$ cat config.mk
export PLATFORM = asap7
export DESIGN_NAME = sipo_deserializer
export DESIGN_NICKNAME = d
export VERILOG_FILES = /design/src/rtl/sipo_pkg.sv /design/src/rtl/sipo_shift_core.sv /design/src/rtl/sipo_deserializer.sv
export SDC_FILE = /design/constraint.sdc
export NUM_CORES = 1
export LEC_CHECK = 0
export ABC_AREA = 1
export BUFFER_PORTS_ARGS = -buffer_cell BUFx2_ASAP7_75t_R
export CAP_MARGIN = 25
export CORE_UTILIZATION = 40
export CORNER = TC
export CTS_CLUSTER_SIZE = 20
export DETAILED_ROUTE_END_ITERATION = 8
export PLACE_DENSITY_LB_ADDON = 0.12
export SLEW_MARGIN = 30
export SYNTH_ARGS = -nofsm -noshare
export SYNTH_HDL_FRONTEND = slang
export SYNTH_SLANG_ARGS = --single-unit
$ cat constraint.sdc
# times in ps, capacitances in fF
create_clock -name clk -period 208 [get_ports clk]
set_input_delay 31.2 -clock clk [delete_from_list [all_inputs] [get_ports clk]]
set_output_delay 31.2 -clock clk [all_outputs]
set_load 3 [all_outputs]
$ cat src/rtl/sipo_pkg.sv
// Shared definitions for the SIPO deserializer: default width, counter width
// helper and the output-holder state encoding.
package sipo_pkg;

  localparam int WIDTH_DEFAULT = 4;

  function automatic int cnt_w(input int width);
    return $clog2(width);
  endfunction

  typedef enum logic {
    EMPTY = 1'b0,
    FULL  = 1'b1
  } out_state_e;

endpackage

$ cat src/rtl/sipo_shift_core.sv
// Bit-assembly path: stores accepted bits LSB-first, tracks the bit count and
// flags the edge at which a full word is completed.
module sipo_shift_core
  import sipo_pkg::*;
#(
  parameter int WIDTH = WIDTH_DEFAULT
) (
  input  logic                     clk,
  input  logic                     rst_n,
  input  logic                     sin,
  input  logic                     sin_valid,
  input  logic                     sin_first,
  output logic [WIDTH-1:0]         word,
  output logic                     complete,
  output logic [$clog2(WIDTH)-1:0] cnt
);

  localparam int CW = cnt_w(WIDTH);
  localparam logic [CW-1:0] LAST = CW'(WIDTH - 1);

  logic [WIDTH-1:0] sreg;

  // A frame-start bit always begins a new word, so it can never complete one.
  assign complete = sin_valid && !sin_first && (cnt == LAST);

  // The completed word includes the bit being accepted on this edge.
  always_comb begin
    word            = sreg;
    word[WIDTH-1]   = sin;
  end

  always_ff @(posedge clk) begin
    if (!rst_n) begin
      sreg <= '0;
      cnt  <= '0;
    end else if (sin_valid) begin
      if (sin_first) begin
        sreg[0] <= sin;
        cnt     <= CW'(1);
      end else begin
        sreg[cnt] <= sin;
        cnt       <= complete ? '0 : cnt + CW'(1);
      end
    end
  end

endmodule

$ cat src/rtl/sipo_deserializer.sv
// Serial-in/parallel-out receiver: assembles WIDTH-bit words and holds each one
// on pout under a valid/ready handshake, pulsing overrun when a word is dropped.
module sipo_deserializer
  import sipo_pkg::*;
#(
  parameter int WIDTH = WIDTH_DEFAULT
) (
  input  logic                     clk,
  input  logic                     rst_n,
  input  logic                     sin,
  input  logic                     sin_valid,
  input  logic                     sin_first,
  output logic [WIDTH-1:0]         pout,
  output logic                     pout_valid,
  input  logic                     pout_ready,
  output logic                     overrun,
  output logic [$clog2(WIDTH)-1:0] bit_cnt
);

  // Handshake: a word transfers on any rising edge where pout_valid and
  // pout_ready are both 1; while pout_valid=1 and pout_ready=0, pout is frozen.

  logic [WIDTH-1:0]         word;
  logic                     complete;
  logic [$clog2(WIDTH)-1:0] cnt;

  out_state_e state, state_next;
  logic       load;
  logic       overrun_next;

  sipo_shift_core #(.WIDTH(WIDTH)) u_core (
    .clk       (clk),
    .rst_n     (rst_n),
    .sin       (sin),
    .sin_valid (sin_valid),
    .sin_first (sin_first),
    .word      (word),
    .complete  (complete),
    .cnt       (cnt)
  );

  assign bit_cnt    = cnt;
  assign pout_valid = (state == FULL);

  always_ff @(posedge clk) begin
    if (!rst_n) begin
      state   <= EMPTY;
      pout    <= '0;
      overrun <= 1'b0;
    end else begin
      state   <= state_next;
      overrun <= overrun_next;
      if (load) pout <= word;
    end
  end

  always_comb begin
    state_next   = state;
    load         = 1'b0;
    overrun_next = 1'b0;
    unique case (state)
      EMPTY: begin
        if (complete) begin
          load       = 1'b1;
          state_next = FULL;
        end
      end
      FULL: begin
        if (pout_ready) begin
          // Consume and refill on the same edge keeps the output gap-free.
          if (complete) load = 1'b1;
          else          state_next = EMPTY;
        end else if (complete) begin
          overrun_next = 1'b1;
        end
      end
      default: state_next = EMPTY;
    endcase
  end

endmodule
# Yosys cells after proc, flatten, opt, wreduce, memory -nomap -nowiden
# Index checks and enable logic that the tools add are counted.
# op_classes
add_sub_neg	1
magnitude_cmp	2
n_eq_ne	1
n_mux	11
n_bitwise	3
reduce_logical	6
# ops
operator	n
$mux W1	5
$bwmux W4	1
$mux W2	2
$pmux W1 S2	2
$logic_and A1 B1 Y1	3
$lt A2 B3 Y1 const B	1
$not A1 Y1	3
$reduce_or A3 Y1	1
$add A2 B1 Y2 const B	1
$demux W1 S2	1
$eq A2 B2 Y1 const B	1
$ge A2 B1 Y1 const B	1
$reduce_and A2 Y1	1
$logic_not A1 Y1	1
# word_totals
regBits	12
input_bits	6
elab_cells	30

# Longest topological paths before layout
# Gate-level depths: netlist (run 1).
# depth
ltp_word	6
mapped_depth	5
mapped_depth_nobuf	5

# Modules after synthesis
# From an unflattened synthesis (run 1), not the netlist that was laid out.
# hier_totals
hier_cells	65
hier_area_um2	8.398
# modules_own_cells
mod	n_inst	cells_each	area_each_um2
sipo_shift_core	1	36	4.520
sipo_deserializer	1	29	3.878

# Worst setup path after synthesis (run 1)
# Ideal clock, no wire load.
# synth_timing
kind	register to register
start	register u_core.cnt[0]
end	register overrun
setup_ps	20.2
arrival_time_ps	159.7
required_ps	187.8
path_slack_ps	28.1
path_stages_with_launch	5
synth_period_minus_slack_ps	179.9
cell_sequence	DFFHQNx1 -> INVx4 -> NAND2x2 -> NOR2x2 -> AND3x2
# synth_between
elab_chain_len	3
# synth_rtl
item	line_no	rtl
start: declaration	sipo_shift_core.sv:15	output logic [$clog2(WIDTH)-1:0] cnt
start signal: assignment	sipo_shift_core.sv:42	cnt <= complete ? '0 : cnt + CW'(1);
$eq A2 B2 Y1	sipo_shift_core.sv:24	assign complete = sin_valid && !sin_first && (cnt == LAST);
$logic_and A1 B1 Y1	sipo_shift_core.sv:24	
$mux W1	sipo_deserializer.sv:73	end else if (complete) begin
end signal: assignment	sipo_deserializer.sv:52	overrun <= overrun_next;
end: declaration	sipo_deserializer.sv:16	output logic overrun,
# No other way between the ends.
# A chain may end at the register's enable or synchronous reset.

# Worst setup path after layout (run 1)
# layout_timing
start	register u_core.cnt[1]
end	output bit_cnt[1]
# layout_rtl
item	line_no	rtl
end: declaration	sipo_deserializer.sv:17	output logic [$clog2(WIDTH)-1:0] bit_cnt
# No word-level cell between the ends.

==> impl_metrics.yaml, run 1 <==
place:
  gp_congestion: 0.4731
  dp_hpwl_um: 106.8
  io_buffers: 13
  placed_area_um2: 10.35
  dpl_worst_slack_ps: 22.57
detailed_routing:
  drc_errors: 0
  drtAntennaViolNets: 0
  vias_per_cell: 4.798
  wirelength_um: 126
  first_pass_iters: 2
  wl_per_cell_um: 1.105
  num_vias: 547
  detail_route.iter0.violations: 33
power:
  leakage_nw: 8.802
  finalPower_uw: 121.0
  p_per_area_nw_per_um2: 11370
  max-vdd-ir-drop_uv: 2828
cells_and_area:
  final_common_cell: "BUFx2"
  finalNetCount: 89
  diodes: 0
  syn_to_final_growth_pct: 25.65
  seqCellArea_um2: 3.208
  drive_gt1_frac: 0.3659
  n_fill_cell: 116
  final_util: 0.5432
  final_cell_mix: "BUFx2, INVx1, DFFHQNx1"
  multiInputGateArea_um2: 4.432
  fin_area_um2: 10.64
flow_run:
  cap_violations: 0
synthesis:
  yosys_register_bits: 11
  yosysTopAreaCell: "DFFHQNx1"
  syn_nets: 71
  synth_area_leaders: "DFFHQNx1, AOI21x1, OAI21x1"
  yosysWarnings: 1
  netlist.area_leader.share: 0.3787
  ys_types: 15
  synth-seq-area-share: 0.3787
  syn-instance-count: 65
  synthesis.area_um2: 8.471
  syn_area_per_cell_um2: 0.1303
grt:
  grt_pass1_vias: 584
  grt_max_degree: 8
  grt_usage: 0.04242
  grt-ovfl-total: 0
  grt_first_pass_wirelength_um: 226
timing:
  max_slew.worst_pin.slew_ps: 72.91
  fin_crit_ps: 197.6
  min_period_over_period: 0.9501
  final.setup.tns_ps: 0
  rsz0062_at_grt: "no"
  finalMaxSlewViolations: 0
  relSlewSlack: 0.7722
  worst_slack_ps: 10.37
  hold_viol_final: 0
  setup_violations: 0
  fmax_mhz: 5060
  skew_ps: 2.099
floorplan:
  core_um2: 19.60
  start_util: 0.4323
  die_w_um: 6.601
  rows: 16
  dieArea_um2: 43.57
  die_y_um: 6.601
  ios: 14
clock_network:
  clkTransAtPathRegs_ps: 21
  post-cts-setup-buffers: 0
  cts_hold_buf: 0
  clockBufferDepth: 2
  cts.sinks: 11
  clock_latency_ps: 40
  cts_root_buf: "BUFx2"
  cts_resized: 0
  tritoncts: "done"
  cts_made_buffers: 3
  htreeDepth: 1
critical_path:
  crit_buf_inv: 2
  crit_path_end_kind: "output port"
  slowest_delay_ps: 74
  required_ps: 177
  worstPathArrival_ps: 166
  cp_cell_sequence: "INVx3 > BUFx2"
  cp_top_family: "flip-flops"
  cp_max_fo: 4
  start_kind: "register"
  crit_slowest_cell: "DFFHQNx1"
  critPathKind: "register to output port"
hold_path:
  min_path_type: "primary input to register"
run_status:
  status: "finished, final reports clean"
## tightest hold or removal path: stages
cell and delay, ps:
BUFx2 21, OAI21x1 9, AOI21x1 7
## cells by family after synthesis
group                  synth area share
buffers and inverters           0.09811
AND/OR/NAND/NOR                  0.2668
flip-flops                       0.3787
AO/OA/AOI/OAI                    0.2565
## cell usage after synthesis
master / instances
NAND3x1: 4
OR3x1: 2
INVx4: 1
INVx3: 3
OAI21x1: 8
AND3x1: 1
DFFHQNx1: 11
NAND2x1: 4
AND3x2: 1
OA21x2: 3
NAND2x2: 3
INVx1: 12
NOR2x1: 2
AOI21x1: 8
NOR2x2: 2
## area by class of cell
cell class | instances | share of cell area
repair buffers | 13 | 0.08904
multi-input cells | 38 | 0.4164
inverters | 16 | 0.07808
well taps | 32 | 0.08767
clock buffers | 4 | 0.02740
flip-flops and latches | 11 | 0.3014
## power breakdown
| part | leakage [nW] | internal (mW) | switching [mW] |
|---|---|---|---|
| logic | 6.10 | 0.00504 | 0.00999 |
| clock network | 0.273 | 0.0195 | 0.0210 |
| registers | 2.43 | 0.0639 | 0.00158 |
| total | 8.80 | 0.0884 | 0.0326 |
## sequential cells by signal (all words and copies together), names as in the netlist
signal	flops
pout	4
pout_valid	1
u_core.sreg	3
overrun	1
u_core.cnt	2
## per-layer routing
metal / GRT usage / wire length [um] / vias up
M1: - / - / 239
M2: 0.07618 / 42 / 270
M3: 0.08383 / 64 / 27
M4: 0.02353 / 13 / 11
M5: 0.02510 / 6 / 0
M6: 0 / 0 / 0
M7: 0 / 0 / -
## stage by stage
stage	instances	hold slack, ps
2_1_floorplan	65	31.66
3_3_place_gp	110	59.91
6_report	114	14.20
5_1_grt	114	13.35
4_1_cts	114	13.34
3_5_place_dp	110	60.47
## final timing paths
path,end,startpoint,depth (start not counted),slack [ps]
setup / recovery,bit_cnt[1],u_core.cnt[1]$_SDFFE_PN0P_,2,10
setup reg to reg,pout[3]$_SDFFE_PN0P_,u_core.cnt[0]$_SDFFE_PN0P_,4,25
hold / removal,u_core.sreg[0]$_SDFFE_PN0P_,rst_n,3,14
hold reg to reg,pout[0]$_SDFFE_PN0P_,pout[0]$_SDFFE_PN0P_,3,63
(Power assumes the default switching activity.)
==> run 2: changes to the inputs <==
--- a/config.mk
+++ b/config.mk
@@ -16,4 +16,6 @@
 export SLEW_MARGIN = 30
 export SYNTH_ARGS = -nofsm -noshare
 export SYNTH_HDL_FRONTEND = slang
+export SYNTH_HIERARCHICAL = 1
+export SYNTH_MINIMUM_KEEP_SIZE = 0
 export SYNTH_SLANG_ARGS = --single-unit
==> constraint.sdc (replaced) <==
# times in ps, capacitances in fF
create_clock -name clk -period 240 [get_ports clk]
set_input_delay 36 -clock clk [delete_from_list [all_inputs] [get_ports clk]]
set_output_delay 36 -clock clk [all_outputs]
set_load 3 [all_outputs]
==> impl_metrics.yaml, run 2 <==
detailed_routing:
  num_vias: 520
  drtAntennaViolNets: 0
  detail_route.iter0.violations: 16
  wl_per_cell_um: 1.044
  wirelength_um: 119
  drc_errors: 0
  first_pass_iters: 2
  vias_per_cell: 4.561
cells_and_area:
  drive_gt1_frac: 0.4390
  top_regs: "pout x4, u_core/sreg x3, u_core/cnt x2"
  finalNetCount: 89
  diodes: 0
  largest_register_ffs: 4
  n_fill_cell: 130
  final_common_cell: "BUFx2"
  final_cell_mix: "BUFx2, INVx1, DFFHQNx1"
  largest-register: "pout"
  syn_to_final_growth_pct: 26.22
synthesis:
  syn-instance-count: 65
  ys.flop_type: "DFFHQNx1"
  yosysTopAreaCell: "DFFHQNx1"
  ys_async_sr_fraction: 0
  yosys_register_bits: 11
  ys_types: 16
  syn_nets: 71
  synthesis.area_um2: 8.398
  yosysWarnings: 33
  netlist_top_cells_count: "INVx1, DFFHQNx1, NOR2x2"
  syn_area_per_cell_um2: 0.1292
  synth_area_leaders: "DFFHQNx1, NOR2x2, OAI21x1"
  synth-seq-area-share: 0.3819
  netlist.area_leader.share: 0.3819
  synth_most_common_cell: "INVx1"
critical_path:
  r2r_start: "u_core/cnt[0]$_SDFFE_PN0P_"
  cp-startpoint: "u_core/cnt[0]$_SDFFE_PN0P_"
  worstPathArrival_ps: 242
  start_kind: "register"
  cp_max_fo: 8
  crit_path_end_kind: "register"
  critPathKind: "register to register"
  required_ps: 269
  rr_worst_depth: 5
  endpoint: "pout[0]$_SDFFE_PN0P_"
  ff2ff_setup_slack_ps: 27
  r2r_end: "pout[0]$_SDFFE_PN0P_"
floorplan:
  core_um2: 19.60
  die_w_um: 6.582
  ios: 14
  start_util: 0.4286
  rows: 16
  die_y_um: 6.582
  dieArea_um2: 43.32
timing:
  hold_slack_ps: 17.21
  max_slew.worst_pin.slew_ps: 67.46
  fin_crit_ps: 213.1
  rsz0062_at_grt: "no"
  final.setup.tns_ps: 0
  finalMaxSlewViolations: 0
  hold_viol_final: 0
  setup_violations: 0
  skew_ps: 2.112
  fmax_mhz: 4693
  min_period_over_period: 0.8878
  relSlewSlack: 0.7892
place:
  gp_congestion: 0.4907
  io_buffers: 13
  dp_hpwl_um: 102.6
clock_network:
  clock_latency_ps: 40
  htreeDepth: 1
  cts_root_buf: "BUFx2"
  post-cts-setup-buffers: 0
  clockBufferDepth: 2
  cts_made_buffers: 3
  clkTransAtPathRegs_ps: 21
  cts_hold_buf: 0
  tritoncts: "done"
  cts_resized: 0
  cts.sinks: 11
grt:
  grt_pass1_vias: 582
  gr-usage-m2: 0.07965
  grt_usage: 0.04145
  grt-busiest-layer: "M2"
  grt_first_pass_wirelength_um: 224
  grt-ovfl-total: 0
  grt_max_degree: 9
  grt_util_m3: 0.07635
  grt_use_m4: 0.02178
power:
  max-vdd-ir-drop_uv: 2879
  p_per_area_nw_per_um2: 10680
  leakage_nw: 8.873
hold_path:
  min_path_type: "primary input to register"
run_status:
  status: "finished, final reports clean"
flow_run:
  cap_violations: 0
[run 2: changes by cell type in the layout (fill, tap and decap cells not counted), moves of 3 or more]
cell,previous run,this run
NOR2x2,2,7
AND2x2,0,4
AO21x1,0,4
AND2x4,0,3
AOI21x1,8,5
INVx3,3,0
NAND2x1,4,1
NAND2x2,3,0
[run 2: area by class of cell]
class	count	area (um^2)	share of cell area
clock buffers	4	0.2916	0.02751
inverters	15	0.6853	0.06465
multi-input cells	37	4.359	0.4113
flip-flops and latches	11	3.208	0.3026
well taps	32	0.9331	0.08803
repair buffers	15	1.123	0.1059
[run 2: logic make-up after synthesis]
logic type             count (synthesis)  share of synthesized area
AO/OA/AOI/OAI                         17                     0.2240
flip-flops                            11                     0.3819
buffers and inverters                 17                    0.09896
AND/OR/NAND/NOR                       20                     0.2951
[run 2: metrics by stage]
stage / cells / utilization / area (um^2) / total power, mW / setup slack [ps]
floorplan: 65 / - / 8.398 / 0.07474 / 12.34
global placement: 110 / 0.5260 / 10.31 / 0.08054 / 25.04
detailed placement: 110 / 0.5260 / 10.31 / 0.08065 / 22.82
CTS: 114 / 0.5409 / 10.60 / 0.1138 / 26.07
global route: 114 / 0.5409 / 10.60 / 0.1170 / 17.58
finish: 114 / 0.5409 / 10.60 / 0.1132 / 26.93
[run 2: where the power goes]
part	internal [mW]	switching (mW)	total, mW
Sequential	0.0562	0.00107	0.0572
Combinational	0.00842	0.0126	0.0210
Clock	0.0169	0.0181	0.0349
[run 2: layer usage]
| metal | wire [um] | vias up |
|---|---|---|
| M5 | 7 | 0 |
| M6 | 0 | 0 |
| M7 | 0 | - |
| M2 | 44 | 254 |
| M1 | - | 233 |
| M4 | 12 | 10 |
| M3 | 54 | 23 |
[run 2: worst min path at each step]
stage                         start                          to  slack [ps]  depth (start not counted)
after global routing      sin_valid  u_core/cnt[0]$_SDFFE_PN0P_          16                          2
after detailed placement  sin_valid  u_core/cnt[0]$_SDFFE_PN0P_          63                          2
after CTS                 sin_valid  u_core/cnt[0]$_SDFFE_PN0P_          17                          2
after global placement    sin_valid  u_core/cnt[0]$_SDFFE_PN0P_          64                          2
final                     sin_valid  u_core/cnt[0]$_SDFFE_PN0P_          17                          2
after floorplan           sin_valid  u_core/cnt[0]$_SDFFE_PN0P_          32                          1
[run 2: worst max-delay path: stages, from the launching register on]
cell      delay [ps]
DFFHQNx1          63
NOR2x2            23
AND3x1            37
OAI21x1           33
AND2x2            34
NOR2x2            10
==> run 3: changes to the inputs <==
--- a/config.mk
+++ b/config.mk
@@ -12,6 +12,7 @@
 export CORNER = TC
 export CTS_CLUSTER_SIZE = 20
 export DETAILED_ROUTE_END_ITERATION = 8
+export GPL_TIMING_DRIVEN = 0
 export PLACE_DENSITY_LB_ADDON = 0.12
 export SLEW_MARGIN = 30
 export SYNTH_ARGS = -nofsm -noshare
==> impl_metrics.yaml, run 3 (synthesized netlist as in run 2, its figures left out) <==
clock_network:
  tritoncts: "done"
  clockBufferDepth: 2
  cts_hold_buf: 0
  htreeDepth: 1
  cts.sinks: 11
  cts_made_buffers: 3
  clock_latency_ps: 41
  clkTransAtPathRegs_ps: 21
  cts_root_buf: "BUFx2"
place:
  placed_area_um2: 10.28
  dpl_worst_slack_ps: -2.186
  io_buffers: 13
  gp_congestion: 0.4707
  dp_hpwl_um: 95.10
floorplan:
  ios: 14
  die_w_um: 6.582
  start_util: 0.4286
  die_y_um: 6.582
  dieArea_um2: 43.32
  rows: 16
  core_um2: 19.60
grt:
  grt-ovfl-total: 0
  grt_usage: 0.04127
  grt_max_degree: 9
  grt_pass1_vias: 567
  grt_first_pass_wirelength_um: 213
power:
  max-vdd-ir-drop_uv: 3563
  leakage_nw: 9.156
  p_per_area_nw_per_um2: 10580
timing:
  relSlewSlack: 0.7624
  min_period_over_period: 0.9639
  hold_slack_ps: 13.03
  rsz0062_at_grt: "no"
  fin_crit_ps: 231.3
  hold_viol_final: 0
  skew_ps: 2.103
  fmax_mhz: 4323
  finalMaxSlewViolations: 0
  worst_slack_ps: 8.674
  setup_violations: 0
  max_slew.worst_pin.slew_ps: 76.02
  final.setup.tns_ps: 0
detailed_routing:
  drc_errors: 0
  detail_route.iter0.violations: 3
  first_pass_iters: 2
  wl_per_cell_um: 0.9744
  vias_per_cell: 4.641
  num_vias: 543
  drtAntennaViolNets: 0
  wirelength_um: 114
cells_and_area:
  finalNetCount: 92
  largest_register_ffs: 4
  final_common_cell: "BUFx2"
  diodes: 0
  largest-register: "pout"
  drive_gt1_frac: 0.4706
  syn_to_final_growth_pct: 29.17
  final_util: 0.5536
  top_regs: "pout x4, u_core/sreg x3, u_core/cnt x2"
  fin_area_um2: 10.85
  final_cell_mix: "BUFx2, INVx1, DFFHQNx1"
flow_run:
  cap_violations: 0
critical_path:
  cp_max_fo: 8
  worstPathArrival_ps: 261
  required_ps: 269
  start_kind: "register"
  critPathKind: "register to register"
  crit_path_end_kind: "register"
hold_path:
  min_path_type: "primary input to register"
run_status:
  status: "finished, final reports clean"
[run 3: cell types whose count changed in the layout (fill, tap and decap cells not counted)]
cell	before	now
BUFx2	17	19
BUFx3	2	3
DFFHQNx2	0	1
DFFHQNx1	11	10
[run 3: repair_timing]
item / in CTS / in global routing
setup buffers: 0 / 3
gates resized for setup: 0 / 1
setup endpoints to repair: 0 / 4
[run 3: layout make-up]
type,count,area [um^2]
fillers,116,8.748
plain buffers,2,0.1458
inverters,15,0.6853
clock buffers,4,0.2916
multi-input cells,37,4.359
repair buffers,16,1.210
flip-flops and latches,11,3.222
well taps,32,0.9331
[run 3: per-stage QoR]
| step | cells | total power [mW] |
|---|---|---|
| 2_1_floorplan | 65 | 0.07474 |
| 3_3_place_gp | 110 | 0.07983 |
| 3_5_place_dp | 110 | 0.07992 |
| 4_1_cts | 114 | 0.1136 |
| 5_1_grt | 117 | 0.1189 |
| 6_report | 117 | 0.1148 |
[run 3: critical path: stages (launching register included)]
cell	delay [ps]
DFFHQNx2	76
NOR2x2	25
AND3x1	38
OAI21x1	34
AND2x2	35
NOR2x2	10
[run 3: final timing paths]
check,from,end,slack (ps),depth (start not counted)
max reg2reg,u_core/cnt[0]$_SDFFE_PN0P_,pout[2]$_SDFFE_PN0P_,9,5
max,u_core/cnt[0]$_SDFFE_PN0P_,pout[2]$_SDFFE_PN0P_,9,5
min,sin_valid,u_core/cnt[0]$_SDFFE_PN0P_,13,2
min reg2reg,u_core/sreg[1]$_SDFFE_PN0P_,u_core/sreg[1]$_SDFFE_PN0P_,66,2
[run 3: power breakdown]
part	internal (mW)	switching (mW)	leakage [nW]
registers	0.0563	0.00215	2.49
clock network	0.0169	0.0185	0.273
logic	0.00931	0.0116	6.40
[run 3: routing by layer]
metal,vias up,GRT usage,share of wire,routed length [um]
M1,239,-,-,-
M2,268,0.07155,0.35,40
M3,23,0.06886,0.45,51
M4,13,0.02871,0.11,13
M5,0,0.03854,0.079,9
M6,0,0,0,0
M7,-,0,0,0
